===== src/rtl/fuel_pump_controller_if.sv =====
// rtl/fuel_pump_controller_if.sv - transaction, pump and cost_calculator signals of the fuel pump controller
interface fuel_pump_controller_if #(
  parameter int FUEL_W  = 8,
  parameter int PRICE_W = 8,
  parameter int COST_W  = 16
);
  logic                start;
  logic [PRICE_W-1:0]  price_in;
  logic [FUEL_W-1:0]   preset_liters;
  logic                nozzle_pulse;
  logic                stop;
  logic [FUEL_W-1:0]   fuel_amount;
  logic [PRICE_W-1:0]  price_per_liter;
  logic [COST_W-1:0]   total_cost;
  logic                pump_en;
  logic                busy;
  logic                done;
  logic [FUEL_W-1:0]   final_liters;
  logic [COST_W-1:0]   final_cost;

  // Controller side.
  modport slave (
    input  start, price_in, preset_liters, nozzle_pulse, stop, total_cost,
    output fuel_amount, price_per_liter, pump_en, busy, done,
           final_liters, final_cost
  );

  // Dispenser / cost_calculator side.
  modport master (
    output start, price_in, preset_liters, nozzle_pulse, stop, total_cost,
    input  fuel_amount, price_per_liter, pump_en, busy, done,
           final_liters, final_cost
  );
endinterface


===== src/rtl/fuel_pump_controller.sv =====
// rtl/fuel_pump_controller.sv - sequences one pump transaction around an external cost_calculator
module fuel_pump_controller #(
  parameter int FUEL_W  = 8,
  parameter int PRICE_W = 8,
  parameter int COST_W  = 16
) (
  input  logic                   clk,
  input  logic                   rst_n,
  fuel_pump_controller_if.slave  bus
);

  typedef enum logic [1:0] {
    S_IDLE     = 2'd0,
    S_DISPENSE = 2'd1,
    S_SETTLE   = 2'd2,
    S_DONE     = 2'd3
  } state_t;

  localparam logic [FUEL_W-1:0] COUNT_MAX = '1;

  state_t              state_q, state_d;
  logic [FUEL_W-1:0]   count_q, count_d;
  logic [PRICE_W-1:0]  price_q, price_d;
  logic [FUEL_W-1:0]   limit_q, limit_d;
  logic [FUEL_W-1:0]   final_liters_q, final_liters_d;
  logic [COST_W-1:0]   final_cost_q, final_cost_d;
  logic [FUEL_W-1:0]   count_inc;

  // Saturating liter count including this cycle's pulse; the limit check uses this value.
  assign count_inc = (bus.nozzle_pulse && (count_q != COUNT_MAX)) ? count_q + 1'b1 : count_q;

  // State and datapath registers; reset aborts any transaction and clears the results.
  always_ff @(posedge clk or negedge rst_n) begin
    if (!rst_n) begin
      state_q        <= S_IDLE;
      count_q        <= '0;
      price_q        <= '0;
      limit_q        <= '0;
      final_liters_q <= '0;
      final_cost_q   <= '0;
    end else begin
      state_q        <= state_d;
      count_q        <= count_d;
      price_q        <= price_d;
      limit_q        <= limit_d;
      final_liters_q <= final_liters_d;
      final_cost_q   <= final_cost_d;
    end
  end

  // Next-state logic: latch on start, count while dispensing, capture cost one cycle after stopping.
  always_comb begin
    state_d        = state_q;
    count_d        = count_q;
    price_d        = price_q;
    limit_d        = limit_q;
    final_liters_d = final_liters_q;
    final_cost_d   = final_cost_q;
    case (state_q)
      S_IDLE: begin
        if (bus.start) begin
          price_d = bus.price_in;
          // A zero preset means "no limit": stop only at the counter ceiling.
          limit_d = (bus.preset_liters == '0) ? COUNT_MAX : bus.preset_liters;
          count_d = '0;
          state_d = S_DISPENSE;
        end
      end
      S_DISPENSE: begin
        count_d = count_inc;
        if (bus.stop || (count_inc == limit_q)) begin
          state_d = S_SETTLE;
        end
      end
      S_SETTLE: begin
        // count_q is frozen here, so total_cost reflects the final volume.
        final_cost_d   = bus.total_cost;
        final_liters_d = count_q;
        state_d        = S_DONE;
      end
      S_DONE: begin
        state_d = S_IDLE;
      end
      default: begin
        state_d = S_IDLE;
      end
    endcase
  end

  assign bus.pump_en         = (state_q == S_DISPENSE);
  assign bus.busy            = (state_q != S_IDLE);
  assign bus.done            = (state_q == S_DONE);
  assign bus.fuel_amount     = count_q;
  assign bus.price_per_liter = price_q;
  assign bus.final_liters    = final_liters_q;
  assign bus.final_cost      = final_cost_q;

endmodule


===== src/flat_wrapper.sv =====
// flat-port wrapper written by rule: the top's interface ports become plain ports
module fuel_pump_controller_flat 
#(
  parameter int FUEL_W  = 8,
  parameter int PRICE_W = 8,
  parameter int COST_W  = 16
)
  (clk, rst_n, bus_start, bus_price_in, bus_preset_liters, bus_nozzle_pulse, bus_stop, bus_total_cost, bus_fuel_amount, bus_price_per_liter, bus_pump_en, bus_busy, bus_done, bus_final_liters, bus_final_cost);
  fuel_pump_controller_if #(.FUEL_W(FUEL_W), .PRICE_W(PRICE_W), .COST_W(COST_W)) bus_i ();
  input  logic clk;
  input  logic rst_n;
  input wire logic [$bits(bus_i.start)-1:0] bus_start;
  input wire logic [$bits(bus_i.price_in)-1:0] bus_price_in;
  input wire logic [$bits(bus_i.preset_liters)-1:0] bus_preset_liters;
  input wire logic [$bits(bus_i.nozzle_pulse)-1:0] bus_nozzle_pulse;
  input wire logic [$bits(bus_i.stop)-1:0] bus_stop;
  input wire logic [$bits(bus_i.total_cost)-1:0] bus_total_cost;
  output wire logic [$bits(bus_i.fuel_amount)-1:0] bus_fuel_amount;
  output wire logic [$bits(bus_i.price_per_liter)-1:0] bus_price_per_liter;
  output wire logic [$bits(bus_i.pump_en)-1:0] bus_pump_en;
  output wire logic [$bits(bus_i.busy)-1:0] bus_busy;
  output wire logic [$bits(bus_i.done)-1:0] bus_done;
  output wire logic [$bits(bus_i.final_liters)-1:0] bus_final_liters;
  output wire logic [$bits(bus_i.final_cost)-1:0] bus_final_cost;
  assign bus_i.start = bus_start;
  assign bus_i.price_in = bus_price_in;
  assign bus_i.preset_liters = bus_preset_liters;
  assign bus_i.nozzle_pulse = bus_nozzle_pulse;
  assign bus_i.stop = bus_stop;
  assign bus_i.total_cost = bus_total_cost;
  assign bus_fuel_amount = bus_i.fuel_amount;
  assign bus_price_per_liter = bus_i.price_per_liter;
  assign bus_pump_en = bus_i.pump_en;
  assign bus_busy = bus_i.busy;
  assign bus_done = bus_i.done;
  assign bus_final_liters = bus_i.final_liters;
  assign bus_final_cost = bus_i.final_cost;
  fuel_pump_controller #(.FUEL_W(FUEL_W), .PRICE_W(PRICE_W), .COST_W(COST_W)) u_core (.clk(clk), .rst_n(rst_n), .bus(bus_i));
endmodule

===== config.mk =====
export PLATFORM = ihp-sg13g2
export DESIGN_NAME = fuel_pump_controller_flat
export DESIGN_NICKNAME = d
export VERILOG_FILES = /design/src/rtl/fuel_pump_controller_if.sv /design/src/rtl/fuel_pump_controller.sv /design/src/flat_wrapper.sv
export SDC_FILE = /design/constraint.sdc
export NUM_CORES = 1
export LEC_CHECK = 0
export BUFFER_PORTS_ARGS = -buffer_cell sg13g2_buf_2
export CORE_MARGIN = 20
export CORE_UTILIZATION = 45
export DETAILED_ROUTE_END_ITERATION = 6
export PLACE_DENSITY_LB_ADDON = 0.25
export SYNTH_ARGS = -nofsm -noshare
export SYNTH_HDL_FRONTEND = slang
export SYNTH_SLANG_ARGS = --single-unit

===== constraint.sdc =====
create_clock -name clk -period 1.64 [get_ports clk]
set_input_delay 0.164 -clock clk [delete_from_list [all_inputs] [get_ports clk]]
set_output_delay 0.164 -clock clk [all_outputs]
set_load 0.1 [all_outputs]

==> results of run 1 <==
## metal layers
layer | vias up | wire [um] | track usage [%]
Metal2 | 886 | 4660 | 15.7
Metal5 | - | 0 | 0
Metal4 | 0 | 175 | 0
Metal3 | 33 | 3880 | 9.92
Metal1 | 1050 | - | -
## where the power goes
part	switching (mW)	total [mW]	internal, mW
combinational	1.82	2.47	0.653
clock	0.269	0.483	0.213
sequential	0.192	2.48	2.29
total	2.28	5.43	3.15
## flip-flops by register name (all words and copies together) (netlist names)
register,count
u_core.bus.fuel_amount,8
u_core.bus.final_cost,16
u_core.limit_q,8
u_core.state_q,2
u_core.bus.final_liters,8
u_core.bus.price_per_liter,8
## stage by stage
step,cells,hold slack (ps)
2_1_floorplan,231,261
3_3_place_gp,320,296
3_5_place_dp,320,304
4_1_cts,335,80.7
5_1_grt,335,66.5
6_report,335,94.1
## synth_stat cells (3+ instances only)
cell / n / share of area, %
a21oi_1: 11 / 2.3
a21o_1: 6 / 1.7
mux2_1: 33 / 14
and3_1: 3 / 0.86
o21ai_1: 16 / 3.3
and2_1: 4 / 0.82
nor4_1: 4 / 0.99
a22oi_1: 12 / 2.9
nor3_1: 5 / 1.0
inv_1: 27 / 3.3
dfrbpq_1: 50 / 55
buf_1: 6 / 0.99
nand4_1: 7 / 1.7
nand3_1: 7 / 1.4
nand2_1: 9 / 1.5
nor2_1: 10 / 1.6
and4_1: 3 / 0.99
## logic make-up (layout without fill, tap and decap cells)
family | after synthesis | after routing | share of synthesized area [%]
AO/OA/AOI/OAI | 47 | 47 | 10.9
XOR/XNOR | 4 | 4 | 1.31
buffers and inverters | 39 | 143 | 6.40
flip-flops | 50 | 50 | 55.4
multiplexers | 33 | 33 | 13.5
AND/OR/NAND/NOR | 58 | 58 | 12.4
## worst reg2reg max path: stages (launching register included)
cell and delay (ps):
dfrbpq_1 260, nand4_1 250, a21oi_1 230, nand4_1 160, nand4_1 80, nand4_1 150, a21o_1 130
## area by class of cell
| cell class | count | area, um2 |
|---|---|---|
| Clock buffer | 9 | 131 |
| Fill cell | 504 | 4000 |
| Sequential cell | 50 | 2450 |
| Multi-Input combinational cell | 142 | 1690 |
| Timing Repair Buffer | 100 | 887 |
| Clock inverter | 6 | 32.7 |
| Inverter | 28 | 154 |
## final timing paths
check / start / end / slack, ps / depth (start not counted)
max: u_core.bus.fuel_amount[1]$_DFFE_PN0P_ / u_core.state_q[0]$_DFFE_PN0P_ / 290 / 6
min: bus_preset_liters[2] / u_core.limit_q[2]$_DFFE_PN0P_ / 90 / 3
max reg2reg: u_core.bus.fuel_amount[1]$_DFFE_PN0P_ / u_core.state_q[0]$_DFFE_PN0P_ / 290 / 6
min reg2reg: u_core.limit_q[3]$_DFFE_PN0P_ / u_core.limit_q[3]$_DFFE_PN0P_ / 310 / 2
max in group asynchronous: rst_n / u_core.bus.final_liters[1]$_DFFE_PN0P_ / 950 / 3
min in group asynchronous: rst_n / u_core.bus.final_cost[13]$_DFFE_PN0P_ / 170 / 1
## cell usage in the layout, fill, tap and decap left out
cell / Yosys / routed
nand4_1: 7 / 7
and3_1: 3 / 3
a21o_1: 6 / 6
o21ai_1: 16 / 16
or4_1: 2 / 2
buf_4: 2 / 11
or2_1: 1 / 1
mux2_1: 33 / 33
xor2_1: 2 / 2
a21oi_1: 11 / 11
nor2b_1: 2 / 2
a22oi_1: 12 / 12
a21oi_2: 1 / 1
nand2b_1: 1 / 1
nor4_1: 4 / 4
inv_1: 27 / 33
nor3_1: 5 / 5
xnor2_1: 2 / 2
dfrbpq_1: 50 / 50
and2_1: 4 / 4
nor2_1: 10 / 10
nand3_1: 7 / 7
and4_1: 3 / 3
buf_1: 6 / 17
nand2_1: 9 / 9
inv_2: 1 / 1
buf_2: 1 / 81
a21o_2: 1 / 1
==> metrics.txt, run 1 <==
outcome=complete, no violations; GP Congestion=0.525; worst-case clock buffer depth=2; Core Util, Final=57.2%; Fin. Hold Viols=0; max_cap viols=0; share of layout cells above drive strength 1=28.4%; hpwl dp=6.91 mm; first-pass GRT wire length=13.2 mm; Nets=368; final instance area=0.00534 mm2; cts hold-fix bufs=0; Die X=139 um; CTS tree=built; post-synthesis sequential area ratio=55.4%; Cell Chain, Critical Path=nand4_1 -> a21oi_1 -> nand4_1 -> nand4_1 -> nand4_1 -> a21o_1; initial drt markers=79; Cells after Synth=231; Critical Path Max Stage Delay=260 ps; crit-path most repeated cell=nand4_1; critical path class=reg -> reg; Main synth FF type=dfrbpq_1; vias per inst=5.88; worst path bufs/invs=0; CTS Buf Count=9; Avg Synthesized Cell Area=19.1 um2; Clock Latency Late Sink=230 ps; VDD IR max=8220 uV; CP top delay family=simple AND/OR/NAND/NOR gates; DR vias=1969; Final ANT Viol Nets=0; Final Setup Violations=0; Worst-path clk slew=50 ps; Slew Limit Fails=0; initial antenna violation count=0; fmax=739 MHz; setup bufs post-CTS=0; Final WS setup=286 ps; CP required=1760 ps; syn nets=268; area growth from synthesis to layout=20.9%; synthesized flop and latch total=50; Hold WC Path Type=in -> reg; DRT Wirelength=8.71 mm; Congestion Overflow GR=0; drt pass-1 iters=4; mapped cell area=0.00442 mm2; synth unique cells=29; vias in the first global route=1997; die height=139 um; Place WS=310 ps; slew margin rel.=82.7%; Worst Path Max Fanout=8; largest net degree at the start of global routing=9; Static Leak=281 nW; WL/cell=26.0 um; Critical Path Start Type=register; initial core utilization=47.3%; htree depth=3; CP max-delay cell=dfrbpq_1; antenna cells=0; Area after DPL=0.00518 mm2; I/O pin cnt=80; RSZ-0062 raised after global routing=no; Fin Setup TNS=0 ps; row cnt=25; power density over the cells=1020 mW/mm2; n_taps=0; port bufs=79; max-fanout violation count=0; crit end category=register; Die ar.=0.0194 mm2; Power Total=5.43 mW; post-CTS sizing=0; clock sink count=50; GRT Overall Usage=6.23%; # DRC=0; Worst-Margin Slew=435 ps; Root Buffer=buf_4; Crit path arrival time=1480 ps; skew final=5.39 ps; YS warnings=1; Final min period=1350 ps; core area=0.00934 mm2; crit share post-route=82.5%
Note: power is estimated with default switching activity, not from simulation.
==> run 2: changes to the inputs <==
==> constraint.sdc (replaced) <==
create_clock -name clk -period 1.3 [get_ports clk]
set_input_delay 0.13 -clock clk [delete_from_list [all_inputs] [get_ports clk]]
set_output_delay 0.13 -clock clk [all_outputs]
set_load 0.1 [all_outputs]
==> run 2 against run 1 <==
Net effect:
- sequential share of layout area shrank 0.74 points
- clock power grew 27%
- register-to-register slack got worse by 210 ps
- die area is the same
- wire length increased by 3.3%
- sequential cell count stayed put
- count of clock-buffer cells in the layout rose by 1
- global-route usage is 0.17 points higher
- power rose by 27%
- non-clock buffer count up 11
- combinational power up 27%
- maximum frequency increased by 11%
- largest cell class unchanged
- highest routed layer unchanged
==> metrics.txt, run 2 (synthesized netlist as in run 1, its figures left out) <==
outcome=complete, no violations; initial drt markers=132; Congestion Overflow GR=0; # DRC=0; worst path bufs/invs=1; max-fanout violation count=0; share of layout cells above drive strength 1=31.4%; Worst Path Max Fanout=6; Fin. Hold Viols=0; WL/cell=25.9 um; die height=139 um; fmax=817 MHz; CP max-delay cell=dfrbpq_2; HP Start=bus_preset_liters[1]; CTS Buf Count=9; worst r2r src=u_core.bus.fuel_amount[1]$_DFFE_PN0P_; slew margin rel.=88.2%; Critical Path Max Stage Delay=220 ps; crit share post-route=94.2%; DR vias=2030; initial core utilization=47.3%; Hold WC Path Type=in -> reg; final instance area=0.00546 mm2; CTS tree=built; max reg flops=16; GRT Overall Usage=6.39%; Worst-path clk slew=50 ps; Final ANT Viol Nets=0; Static Leak=279 nW; r2r endpoint=u_core.state_q[0]$_DFFE_PN0P_; Crit path arrival time=1350 ps; clock sink count=50; area growth from synthesis to layout=23.6%; area of the multi-input gates=0.00170 mm2; register area=0.00246 mm2; row cnt=25; n_taps=0; VDD IR max=10400 uV; first-pass GRT wire length=13.8 mm; Area after DPL=0.00523 mm2; critical path class=reg -> reg; crit end category=register; Reg2Reg Setup Slack=80 ps; worst-case clock buffer depth=2; Final Setup Violations=0; GP Congestion=0.539; initial antenna violation count=0; Critical Path Start Type=register; Worst-Margin Slew=297 ps; Core Util, Final=58.4%; CP top delay family=compound AO/OA/AOI/OAI gates; Clock Latency Late Sink=230 ps; cts hold-fix bufs=0; most frequent cells in the layout=buf_2 (84), dfrbpq_1 (42), inv_1 (33), mux2_1 (33), buf_1 (26); Die X=139 um; power density over the cells=1260 mW/mm2; drt pass-1 iters=4; Fillers=484; hold depth=3; port bufs=79; Slew Limit Fails=0; htree depth=3; commonest non-fill, non-tap cell in the layout=buf_2; Cell Chain, Critical Path=nand4_1 -> buf_4 -> a21o_2 -> a21o_1 -> a22oi_1 -> nand4_1 -> a21o_1; path depth of the worst reg2reg path=7; vias in the first global route=2123; Die ar.=0.0194 mm2; antenna cells=0; core area=0.00934 mm2; max_cap viols=0; DRT Wirelength=9.00 mm; largest net degree at the start of global routing=9; Final min period=1220 ps; hpwl dp=7.13 mm; Root Buffer=buf_4; vias per inst=5.85; I/O pin cnt=80; Hold EP=u_core.limit_q[1]$_DFFE_PN0P_; Nets=379; skew final=6.19 ps; CP required=1420 ps; RSZ-0062 raised after global routing=yes
==> run 2: cell types whose count changed in the layout (fill, tap and decap cells not counted), sizes merged <==
cell	before	now
buf	109	121
==> run 2: layer usage <==
metal	track usage, %	routed length, um	vias to the layer above
Metal4	0	240	0
Metal5	0	0	-
Metal2	15.7	4480	914
Metal3	10.5	4270	42
Metal1	-	-	1074
==> run 2: worst max-delay path by stage <==
stage / from / depth (start not counted) / to / slack, ps
finish: u_core.bus.fuel_amount[1]$_DFFE_PN0P_ / 7 / u_core.state_q[0]$_DFFE_PN0P_ / 80
global route: u_core.bus.fuel_amount[1]$_DFFE_PN0P_ / 7 / u_core.state_q[0]$_DFFE_PN0P_ / -10
CTS: u_core.state_q[1]$_DFFE_PN0P_ / 5 / bus_pump_en / 30
detailed placement: u_core.bus.fuel_amount[1]$_DFFE_PN0P_ / 6 / u_core.bus.fuel_amount[6]$_DFFE_PN0P_ / 20
global placement: u_core.bus.fuel_amount[1]$_DFFE_PN0P_ / 6 / u_core.state_q[0]$_DFFE_PN0P_ / 40
floorplan: u_core.bus.fuel_amount[0]$_DFFE_PN0P_ / 7 / u_core.state_q[0]$_DFFE_PN0P_ / -80
==> run 2: per-stage QoR <==
stage          hold WS (ps)  worst slack (ps)  power (mW)  instances  TNS (ps)
6_report               62.2              75.7        6.88        347         0
5_1_grt                34.4             -13.7        7.17        347     -15.9
4_1_cts                49.7              31.9        6.92        345         0
3_5_place_dp            296              21.3        6.30        327         0
3_3_place_gp            297              40.3        6.27        327         0
2_1_floorplan           227             -76.9        5.65        231      -225
==> run 2: final cells by class <==
cell class                      count  area share, %
Clock buffer                       10           2.52
Clock inverter                      6          0.598
Inverter                           28           2.82
Multi-Input combinational cell    142           31.1
Sequential cell                    50           45.1
Timing Repair Buffer              111           17.8
==> run 2: power breakdown <==
group	switching [mW]	internal, mW
sequential	0.243	2.89
clock	0.333	0.278
combinational	2.30	0.835
==> run 2: repair_timing <==
item	4_1_cts	5_1_grt
endpoints found under the setup margin	5	5
cloned	0	0
gates resized for setup	0	5
pin swaps	1	2
setup buffers	2	2
==> run 2: tightest hold or removal path: stages <==
cell	delay (ps)
buf_2	60
inv_1	30
a22oi_1	40
==> run 3: changes to the inputs <==
--- a/config.mk
+++ b/config.mk
@@ -5,9 +5,12 @@
 export SDC_FILE = /design/constraint.sdc
 export NUM_CORES = 1
 export LEC_CHECK = 0
+export ABC_AREA = 1
 export BUFFER_PORTS_ARGS = -buffer_cell sg13g2_buf_2
+export CELL_PAD_IN_SITES_DETAIL_PLACEMENT = 1
+export CELL_PAD_IN_SITES_GLOBAL_PLACEMENT = 2
 export CORE_MARGIN = 20
-export CORE_UTILIZATION = 45
+export CORE_UTILIZATION = 33
 export DETAILED_ROUTE_END_ITERATION = 6
 export PLACE_DENSITY_LB_ADDON = 0.25
 export SYNTH_ARGS = -nofsm -noshare
==> run 3 against run 2 <==
Net effect:
- the flow now finishes with violations (negative setup slack)
- via count fell by 8.3%
- sequential power rose by 6.4%
- global-route usage fell by 1.1 points
- sequential cell count did not move
- critical path depth rose by 6
- maximum frequency fell by 13%
- final area fell by 2.1%
- power rose by 17%
- synthesized area fell by 7.6%
- sequential share of layout area rose by 0.95 points
- core utilization fell by 13 points
- cell count rose by 2.6%
- critical endpoint unchanged
- largest power group is now combinational cells
- highest routed layer unchanged
==> metrics.txt, run 3 <==
initial core utilization=34.8%; DR vias=1862; synth top area cells=dfrbpq_1 (60%), mux2_1 (11%), nand2_1 (7.3%); CP required=1420 ps; Hold WC Path Type=in -> reg; antenna cells=0; core area=0.0117 mm2; Critical Path Start Type=register; Worst-Margin Slew=278 ps; Worst-path clk slew=50 ps; syn nets=258; Die X=151 um; # DRC=0; vias per inst=5.23; final instance area=0.00535 mm2; synth unique cells=19; GP Congestion=0.523; die height=151 um; VDD IR max=12100 uV; most frequent cells in the layout=buf_2 (86), dfrbpq_1 (42), buf_1 (40); worst-case clock buffer depth=2; Clock Latency Late Sink=230 ps; htree depth=3; Worst Path Max Fanout=3; top-area cell type share of the netlist area=60.0%; skew final=4.88 ps; initial antenna violation count=0; hpwl dp=7.16 mm; max_cap viols=0; max reg flops=16; CTS tree=built; largest net degree at the start of global routing=9; fmax=712 MHz; power density over the cells=1510 mW/mm2; RSZ-0062 raised after global routing=yes; first-pass GRT wire length=13.6 mm; Static Leak=397 nW; row cnt=28; Root Buffer=buf_4; hold depth=2; slew margin rel.=88.9%; DRT Wirelength=8.72 mm; biggest area consumer among synthesized cells=dfrbpq_1; Fillers=820; most frequent cells after synthesis=dfrbpq_1 (50), nand2_1 (41), mux2_1 (25); Slew Limit Fails=0; CTS Buf Count=9; Congestion Overflow GR=0; WL/cell=24.5 um; share of layout cells above drive strength 1=35.4%; outcome=complete, but fails checks; synthesized flop and latch total=50; cts hold-fix bufs=0; YS warnings=1; violated checks=negative setup slack; path depth of the worst reg2reg path=13; n_taps=0; most numerous cell in the Yosys netlist=dfrbpq_1; GRT Overall Usage=5.33%; Fin. Hold Viols=0; hold_ws=85.5 ps; crit share post-route=108%; I/O pin cnt=80; Area after DPL=0.00507 mm2; Final min period=1400 ps; critical path class=reg -> reg; clock sink count=50; Die ar.=0.0229 mm2; port bufs=79; area growth from synthesis to layout=31.0%; post-synthesis sequential area ratio=60.0%; Nets=388; Final Setup Violations=2; Final WS setup=-105 ps; Main synth FF type=dfrbpq_1; Cells after Synth=221; commonest non-fill, non-tap cell in the layout=buf_2; max-fanout violation count=0; crit end category=register; Place WS=-157 ps; vias in the first global route=2033; mapped cell area=0.00408 mm2; initial drt markers=64; Avg Synthesized Cell Area=18.5 um2; drt pass-1 iters=4; Final ANT Viol Nets=0; Crit path arrival time=1520 ps
==> run 3: changes by cell type in the layout (fill, tap and decap cells not counted), sizes merged, moves of 8 or more <==
cell and delta:
nand2 +37, a22oi -11, mux2 -8, buf +15
==> run 3: cell type report <==
cell class | count | area, um2 | share of cell area (%)
sequential | 50 | 2460 | 46.1
multi-input combinational | 142 | 1520 | 28.4
timing repair buffer | 126 | 1080 | 20.1
clock buffer | 10 | 138 | 2.58
inverter | 22 | 120 | 2.24
clock inverter | 6 | 32.7 | 0.611
==> run 3: critical path, stage by stage, from the launching register on <==
cell,delay [ps]
dfrbpq_2,190
nand2_2,40
nor2_2,40
nand2_2,40
nand4_1,140
nor3_2,210
nand3_1,190
buf_2,130
nand3_1,40
nand2_1,70
nor2_2,60
nand2_2,70
nand2_2,30
nand2_1,40
==> run 3: power by group <==
part | switching, mW | internal (mW) | total [mW]
Sequential | 0.228 | 3.11 | 3.34
Combinational | 3.06 | 1.05 | 4.11
Clock | 0.346 | 0.278 | 0.625
==> run 3: worst paths after layout <==
| path | from | end | slack [ps] |
|---|---|---|---|
| hold / removal | bus_price_in[4] | u_core.bus.price_per_liter[4]$_DFFE_PN0P_ | 90 |
| min in group asynchronous | rst_n | u_core.state_q[0]$_DFFE_PN0P_ | 240 |
| setup / recovery | u_core.bus.fuel_amount[5]$_DFFE_PN0P_ | u_core.state_q[0]$_DFFE_PN0P_ | -100 |
| max in group asynchronous | rst_n | u_core.bus.fuel_amount[2]$_DFFE_PN0P_ | 860 |
| setup reg to reg | u_core.bus.fuel_amount[5]$_DFFE_PN0P_ | u_core.state_q[0]$_DFFE_PN0P_ | -100 |
| hold reg to reg | u_core.limit_q[0]$_DFFE_PN0P_ | u_core.limit_q[0]$_DFFE_PN0P_ | 300 |
==> run 3: cells by family after synthesis <==
group / synth area share [%]
XOR/XNOR: 1.42
multiplexers: 11.1
buffers and inverters: 4.18
AO/OA/AOI/OAI: 6.04
AND/OR/NAND/NOR: 17.3
flip-flops: 60.0
==> run 3: what timing repair did <==
action	CTS	global route
pin swaps	2	10
resized for setup	2	14
gates cloned	0	0
setup buffers	3	4
setup endpoints to repair	3	4
==> run 3: metrics by stage <==
stage | instances | utilization [%] | total power, mW | TNS [ps]
global placement | 334 | 43.2 | 7.44 | -257
detailed placement | 334 | 43.2 | 7.48 | -302
floorplan | 221 | - | 6.50 | -140
CTS | 353 | 45.0 | 8.13 | -65.0
finish | 356 | 45.6 | 8.07 | -198
global route | 356 | 45.6 | 8.47 | -466
==> run 3: metal layers <==
layer,wire [um],global-route usage [%],up-vias
Metal4,57,0,0
Metal3,4230,9.16,4
Metal1,-,-,1037
Metal2,4430,12.5,821
Metal5,0,0,-
